## config.mk

```make
export PLATFORM = asap7
export DESIGN_NAME = fifo_wr_arbiter_flat
export DESIGN_NICKNAME = d
export VERILOG_FILES = /design/src/rtl/fifo_wr_arbiter_if.sv /design/src/rtl/fifo_wr_arbiter.sv /design/src/flat_wrapper.sv
export SDC_FILE = /design/constraint.sdc
export NUM_CORES = 1
export LEC_CHECK = 0
export BUFFER_PORTS_ARGS = -buffer_cell BUFx2_ASAP7_75t_R
export CAP_MARGIN = 20
export CORE_MARGIN = 2
export CORE_UTILIZATION = 53
export CORNER = BC
export CTS_BUF_LIST = BUFx8_ASAP7_75t_R
export DETAILED_ROUTE_END_ITERATION = 10
export PLACE_DENSITY = 0.88
export SLEW_MARGIN = 10
export SYNTH_ARGS = -nofsm -noshare
export SYNTH_HDL_FRONTEND = slang
export SYNTH_SLANG_ARGS = --single-unit
```

## constraint.sdc

```tcl
# times in ps, capacitances in fF
create_clock -name clk -period 512 [get_ports clk]
set_clock_uncertainty 5 [all_clocks]
set_input_delay 51.2 -clock clk [delete_from_list [all_inputs] [get_ports clk]]
set_output_delay 51.2 -clock clk [all_outputs]
set_load 0.5 [all_outputs]
```

## src/rtl/fifo_wr_arbiter_if.sv

```systemverilog
// ---------------------------------------------------------------------------
// fifo_wr_arbiter_if
// Bundles the producer handshakes and the FIFO write port that
// fifo_wr_arbiter sits between.
//
// Signals
//   req_vld          N_REQ     producer i has a beat offered
//   req_data         N_REQ*DW  producer i data at [i*DW +: DW]
//   req_rdy          N_REQ     beat from producer i accepted this cycle
//   fifo_full        1         FIFO full flag
//   fifo_write_en    1         write strobe to the FIFO
//   fifo_write_data  DW        data to the FIFO
//   gnt_oh           N_REQ     one-hot current grant, 0 when idle
//   busy             1         arbiter is holding a grant
//   wr_cnt           N_REQ*8   per-producer accepted-beat counters
//                              (present only with FIFO_ARB_STATS_EN)
//
// Modports
//   master : producers + FIFO side, drives requests and the full flag
//   slave  : the arbiter itself
// ---------------------------------------------------------------------------
interface fifo_wr_arbiter_if #(
    parameter int N_REQ = 3,
    parameter int DW    = 4
);

    logic [N_REQ-1:0]    req_vld;
    logic [N_REQ*DW-1:0] req_data;
    logic [N_REQ-1:0]    req_rdy;
    logic                fifo_full;
    logic                fifo_write_en;
    logic [DW-1:0]       fifo_write_data;
    logic [N_REQ-1:0]    gnt_oh;
    logic                busy;

`ifdef FIFO_ARB_STATS_EN
    logic [N_REQ*8-1:0]  wr_cnt;

    modport master (
        output req_vld,
        output req_data,
        output fifo_full,
        input  req_rdy,
        input  fifo_write_en,
        input  fifo_write_data,
        input  gnt_oh,
        input  busy,
        input  wr_cnt
    );

    modport slave (
        input  req_vld,
        input  req_data,
        input  fifo_full,
        output req_rdy,
        output fifo_write_en,
        output fifo_write_data,
        output gnt_oh,
        output busy,
        output wr_cnt
    );
`else
    modport master (
        output req_vld,
        output req_data,
        output fifo_full,
        input  req_rdy,
        input  fifo_write_en,
        input  fifo_write_data,
        input  gnt_oh,
        input  busy
    );

    modport slave (
        input  req_vld,
        input  req_data,
        input  fifo_full,
        output req_rdy,
        output fifo_write_en,
        output fifo_write_data,
        output gnt_oh,
        output busy
    );
`endif

endinterface

```

## src/rtl/fifo_wr_arbiter.sv

```systemverilog
// ---------------------------------------------------------------------------
// fifo_wr_arbiter
// Round-robin arbiter sharing one FIFO write port among N_REQ producers.
// A producer holds a grant for a burst of up to MAX_BURST accepted beats;
// the grant ends early if the producer withdraws its valid. Writes are
// never issued while the FIFO reports full.
//
// Parameters
//   N_REQ      number of producers (>= 2)
//   DW         data width
//   MAX_BURST  max accepted beats per grant (>= 1)
//
// Ports
//   clk   clock, all state on the rising edge
//   rst   asynchronous active-high reset
//   bus   fifo_wr_arbiter_if.slave: producer handshakes, FIFO write
//         port, grant/busy status
//
// Optional feature
//   FIFO_ARB_STATS_EN : when defined, adds saturating 8-bit per-producer
//   counters of accepted beats, presented on bus.wr_cnt.
// ---------------------------------------------------------------------------
module fifo_wr_arbiter #(
    parameter int N_REQ     = 3,
    parameter int DW        = 4,
    parameter int MAX_BURST = 4
) (
    input  logic                clk,
    input  logic                rst,
    fifo_wr_arbiter_if.slave    bus
);

    localparam int IW = (N_REQ > 1) ? $clog2(N_REQ) : 1;
    localparam int CW = $clog2(MAX_BURST + 1);

    typedef enum logic {
        IDLE  = 1'b0,
        GRANT = 1'b1
    } state_t;

    state_t            state_q;
    state_t            state_d;
    logic [IW-1:0]     lastGnt_q;
    logic [IW-1:0]     lastGnt_d;
    logic [CW-1:0]     beatCnt_q;
    logic [CW-1:0]     beatCnt_d;

    logic [IW-1:0]     winner;
    logic              winnerFound;
    int                candidate;
    logic [N_REQ-1:0]  gntVec;
    logic              accept;
    logic [N_REQ-1:0]  reqRdy;
    logic              writeEn;
    logic [DW-1:0]     writeData;
    logic [N_REQ-1:0]  gntOh;
    logic              busyFlag;

    // While a grant is held, lastGnt_q is the granted producer (it is loaded
    // with the winner on the grant edge), so a single register serves as both
    // the round-robin pointer and the current grant index.
    always_comb begin
        gntVec = '0;
        gntVec[lastGnt_q] = 1'b1;
    end

    // Round-robin search: scan producers starting just after the last winner,
    // wrapping modulo N_REQ, so the most recent winner is considered last.
    // This is what keeps a producer from winning twice in a row while any
    // other producer is requesting.
    always_comb begin
        winnerFound = 1'b0;
        winner      = '0;
        candidate   = 0;
        for (int k = 1; k <= N_REQ; k++) begin
            candidate = int'(lastGnt_q) + k;
            if (candidate >= N_REQ) begin
                candidate = candidate - N_REQ;
            end
            if (!winnerFound && bus.req_vld[candidate[IW-1:0]]) begin
                winnerFound = 1'b1;
                winner      = candidate[IW-1:0];
            end
        end
    end

    // Next-state and output logic. A beat is accepted only in GRANT, only from
    // the granted producer, and only while the FIFO has room; the handshake
    // is combinational so the producer sees req_rdy in the same cycle its data
    // is written. A stall (valid but full) holds the beat counter; a withdrawn
    // valid ends the burst without a write.
    always_comb begin
        state_d   = state_q;
        lastGnt_d = lastGnt_q;
        beatCnt_d = beatCnt_q;
        accept    = 1'b0;
        reqRdy    = '0;
        writeEn   = 1'b0;
        writeData = '0;
        gntOh     = '0;
        busyFlag  = 1'b0;

        case (state_q)
            IDLE: begin
                if (winnerFound) begin
                    state_d   = GRANT;
                    lastGnt_d = winner;
                    beatCnt_d = '0;
                end
            end

            GRANT: begin
                busyFlag = 1'b1;
                gntOh    = gntVec;
                accept   = bus.req_vld[lastGnt_q] & ~bus.fifo_full;
                if (accept) begin
                    reqRdy    = gntVec;
                    writeEn   = 1'b1;
                    writeData = bus.req_data[int'(lastGnt_q)*DW +: DW];
                    if (beatCnt_q == CW'(MAX_BURST - 1)) begin
                        state_d   = IDLE;
                        beatCnt_d = '0;
                    end else begin
                        beatCnt_d = beatCnt_q + 1'b1;
                    end
                end else if (!bus.req_vld[lastGnt_q]) begin
                    state_d   = IDLE;
                    beatCnt_d = '0;
                end
            end

            default: begin
                state_d   = IDLE;
                beatCnt_d = '0;
            end
        endcase
    end

    // State register. Reset points the round-robin pointer at the last
    // producer so that producer 0 is the first one searched after reset.
    // Because every output is decoded from state_q, asserting rst drops the
    // grant and any in-flight write immediately.
    always_ff @(posedge clk or posedge rst) begin
        if (rst) begin
            state_q   <= IDLE;
            lastGnt_q <= IW'(N_REQ - 1);
            beatCnt_q <= '0;
        end else begin
            state_q   <= state_d;
            lastGnt_q <= lastGnt_d;
            beatCnt_q <= beatCnt_d;
        end
    end

    assign bus.req_rdy         = reqRdy;
    assign bus.fifo_write_en   = writeEn;
    assign bus.fifo_write_data = writeData;
    assign bus.gnt_oh          = gntOh;
    assign bus.busy            = busyFlag;

`ifdef FIFO_ARB_STATS_EN
    logic [7:0] wrCnt_q [N_REQ];

    // Per-producer accepted-beat counters. They stop at 255 rather than
    // wrapping so a long-running producer never appears to have written less.
    always_ff @(posedge clk or posedge rst) begin
        if (rst) begin
            for (int i = 0; i < N_REQ; i++) begin
                wrCnt_q[i] <= 8'd0;
            end
        end else begin
            for (int i = 0; i < N_REQ; i++) begin
                if (reqRdy[i] && (wrCnt_q[i] != 8'hFF)) begin
                    wrCnt_q[i] <= wrCnt_q[i] + 8'd1;
                end
            end
        end
    end

    for (genvar g = 0; g < N_REQ; g++) begin : gen_wr_cnt
        assign bus.wr_cnt[g*8 +: 8] = wrCnt_q[g];
    end
`endif

endmodule
```

## src/flat_wrapper.sv

```systemverilog
// flat-port wrapper written by rule: the top's interface ports become plain ports
module fifo_wr_arbiter_flat 
#(
    parameter int N_REQ     = 3,
    parameter int DW        = 4,
    parameter int MAX_BURST = 4
)
  (clk, rst, bus_req_vld, bus_req_data, bus_fifo_full, bus_req_rdy, bus_fifo_write_en, bus_fifo_write_data, bus_gnt_oh, bus_busy);
  fifo_wr_arbiter_if #(.N_REQ(N_REQ), .DW(DW)) bus_i ();
  input  logic clk;
  input  logic rst;
  input wire logic [$bits(bus_i.req_vld)-1:0] bus_req_vld;
  input wire logic [$bits(bus_i.req_data)-1:0] bus_req_data;
  input wire logic [$bits(bus_i.fifo_full)-1:0] bus_fifo_full;
  output wire logic [$bits(bus_i.req_rdy)-1:0] bus_req_rdy;
  output wire logic [$bits(bus_i.fifo_write_en)-1:0] bus_fifo_write_en;
  output wire logic [$bits(bus_i.fifo_write_data)-1:0] bus_fifo_write_data;
  output wire logic [$bits(bus_i.gnt_oh)-1:0] bus_gnt_oh;
  output wire logic [$bits(bus_i.busy)-1:0] bus_busy;
  assign bus_i.req_vld = bus_req_vld;
  assign bus_i.req_data = bus_req_data;
  assign bus_i.fifo_full = bus_fifo_full;
  assign bus_req_rdy = bus_i.req_rdy;
  assign bus_fifo_write_en = bus_i.fifo_write_en;
  assign bus_fifo_write_data = bus_i.fifo_write_data;
  assign bus_gnt_oh = bus_i.gnt_oh;
  assign bus_busy = bus_i.busy;
  fifo_wr_arbiter #(.N_REQ(N_REQ), .DW(DW), .MAX_BURST(MAX_BURST)) u_core (.clk(clk), .rst(rst), .bus(bus_i));
endmodule
```

==> run metrics <==
combined area of the multi-input logic cells 5.351 um^2; post-route worst hold slack 21.47 ps; Total Neg Setup Slack 0 ps; sequential share of the synthesized area 0.2609; post-cts hold buffer count 0; average size of a mapped cell 0.1118 um^2; Syn. warnings 1; final hold violation count 0; post-CTS resize count 0; maximum buffer depth of the clock tree 2; fraction of layout cells with a size suffix above 1 0.4955; average via count per standard cell 5.734; placeable core region 15.10 um^2; launching element type of the critical path register; area overhead of the layout relative to synthesis 37.79%; total via count after detailed routing 797; TritonCTS clock tree done; actual slew at the worst max-slew pin 89.70 ps; post-synth top area cell DFFASRHQNx1; vertical die dimension 8.055 um; Layout fillers 89; total power of the final layout 175.6 uW; total M4 wirelength after detailed routing 32 um; most common library cell in the layout ignoring fill and taps BUFx2; # nets final 131; row cnt 14; count of buffers inserted at the top-level ports 29; Routed WL 215 um; fin crit share 0.5514; DRC violations left 0; max cap viols 0; first drt pass iteration count 4; estimated wirelength of the detail-placed design 182.1 um; reported leakage power 6.431 nW; worst hold path class input pin to asynchronous set/reset pin; number of buffer and inverter instances along the worst setup path 2; count of cell types in the netlist 24; WP data required 456 ps; cell area power density 14620 nW/um^2; number of synthesized register bits 6; post-synth design cell area 8.719 um^2; maximum level of the CTS H-tree 1; buffer count from post-CTS setup fixing 0; top-level port count 30; number of setup violations in the final report 0; sum of routed wire segments on M2 73 um; Yosys top cell area share 0.2609; combined flip-flop and latch cell area 2.274 um^2; final critical path time including I/O delays and setup 282.3 ps; count of mapped cells out of synthesis 78; pin count of the biggest net entering global routing 19; highest-count cells in the layout ignoring fill and taps 29 x BUFx2, 12 x INVx1, 10 x AND2x2, 7 x AO21x1; critical path peak fanout 13; last weighted congestion value of the routability-driven placer 0.5051; CTS Root Cell BUFx8; latest clock arrival within the worst-skew pair 31 ps; global routing usage summed across all routing layers 0.04256; share of flip-flops with an asynchronous set or reset 1.000; Max VDD drop 3.140 mV; 1st-iter DRT viols 46; kind of critical path register to output port; width of the chip 8.055 um; utilization after layout 0.7954; Worst path slowest cell DFFASRHQNx1; uppermost layer routed M5; clock-pin slew of the registers on the worst-case setup and hold paths 7 ps; arrival time reported for the critical path endpoint 226 ps; diode count 0; run status finished clean; normalized max-slew margin 0.7197; main area contributors after synthesis DFFASRHQNx1 26%, AND2x2 10%, AO22x1 7.5%, AO21x1 7.0%, AOI21x1 6.7%; setup repair after global routing missed its margin false; Initial Utilization 0.5772; first-pass GRT wire length 355 um; die footprint 64.88 um^2; f_max 3.542 GHz; CP Capture Type output port; dominant delay contributor by cell family on the critical path flip-flops; CTS Buf Count 3; critical path, cell by cell OA211x2 -> OR3x2 -> INVx4 -> AND3x2 -> BUFx2; number of global-route vias before repair 720; most frequently used flop master after synthesis DFFASRHQNx1; routed length on M3 93 um; number of slew-limit violations in the final report 0; grt total ovfl 0; antenna-violating nets left 0; drt wl/cell 1.547 um; Slowest Stage Delay on Critical Path 68 ps; CTS Sinks 6
state kept, by name (all words and copies together), names as in the netlist:
name and count:
u_core.lastGnt_q 2, u_core.beatCnt_q 3, u_core.state_q 1
cell families (layout without fill, tap and decap cells):
group / count (synthesis) / count (layout) / share of synthesized area
AND/OR/NAND/NOR: 28 / 28 / 0.2910
other: 1 / 6 / 0.005017
AO/OA/AOI/OAI: 25 / 25 / 0.3227
flip-flops: 6 / 6 / 0.2609
buffers and inverters: 18 / 46 / 0.1204
metal layers:
layer  global-route usage  vias up
M1                      -      329
M2                0.08581      387
M3                0.07420       63
M4                0.03220       18
M5                0.01818        0
M6                      0        0
M7                      0        -
cells in the mapped netlist (3+ instances only):
cell type / number
INVx1: 12
AND2x2: 10
AO21x1: 7
DFFASRHQNx1: 6
AND3x1: 5
AO22x1: 5
AOI21x1: 5
OA211x2: 4
OR3x1: 4
OR4x1: 3
area by class of cell:
cell class,count,share of cell area
clock buffers,3,0.04369
inverters,14,0.05583
multi-input cells,53,0.4454
flip-flops and latches,6,0.1893
well taps,28,0.06796
tie cells,6,0.02184
repair buffers,29,0.1760
stage by stage:
stage          cell area (um^2)  instances  setup WS (ps)
2_1_floorplan             8.938         83          306.1
4_1_cts                   12.01        139          229.8
6_report                  12.01        139          229.7
3_5_place_dp              11.49        136          262.9
5_1_grt                   12.01        139          223.7
3_3_place_gp              11.49        136          264.9
worst paths after layout:
path	to	slack, ps	cells after the start	start
setup / recovery	bus_req_rdy[2]	230	5	u_core.lastGnt_q[0]
hold / removal	u_core.beatCnt_q[0]	21	2	rst
setup reg to reg	u_core.beatCnt_q[0]	306	4	u_core.lastGnt_q[1]
hold reg to reg	u_core.beatCnt_q[2]	32	1	u_core.beatCnt_q[2]
max in group asynchronous	u_core.lastGnt_q[1]	457	2	rst
min in group clk	u_core.beatCnt_q[2]	32	1	u_core.beatCnt_q[2]
report_power, final:
part / internal, mW / leakage (nW) / switching (mW)
Clock: 0.0263 / 0.457 / 0.00701
Sequential: 0.0252 / 0.663 / 0.0201
Combinational: 0.0560 / 5.31 / 0.0410
Total: 0.108 / 6.43 / 0.0681
Note: power is estimated with default switching activity, not from simulation.
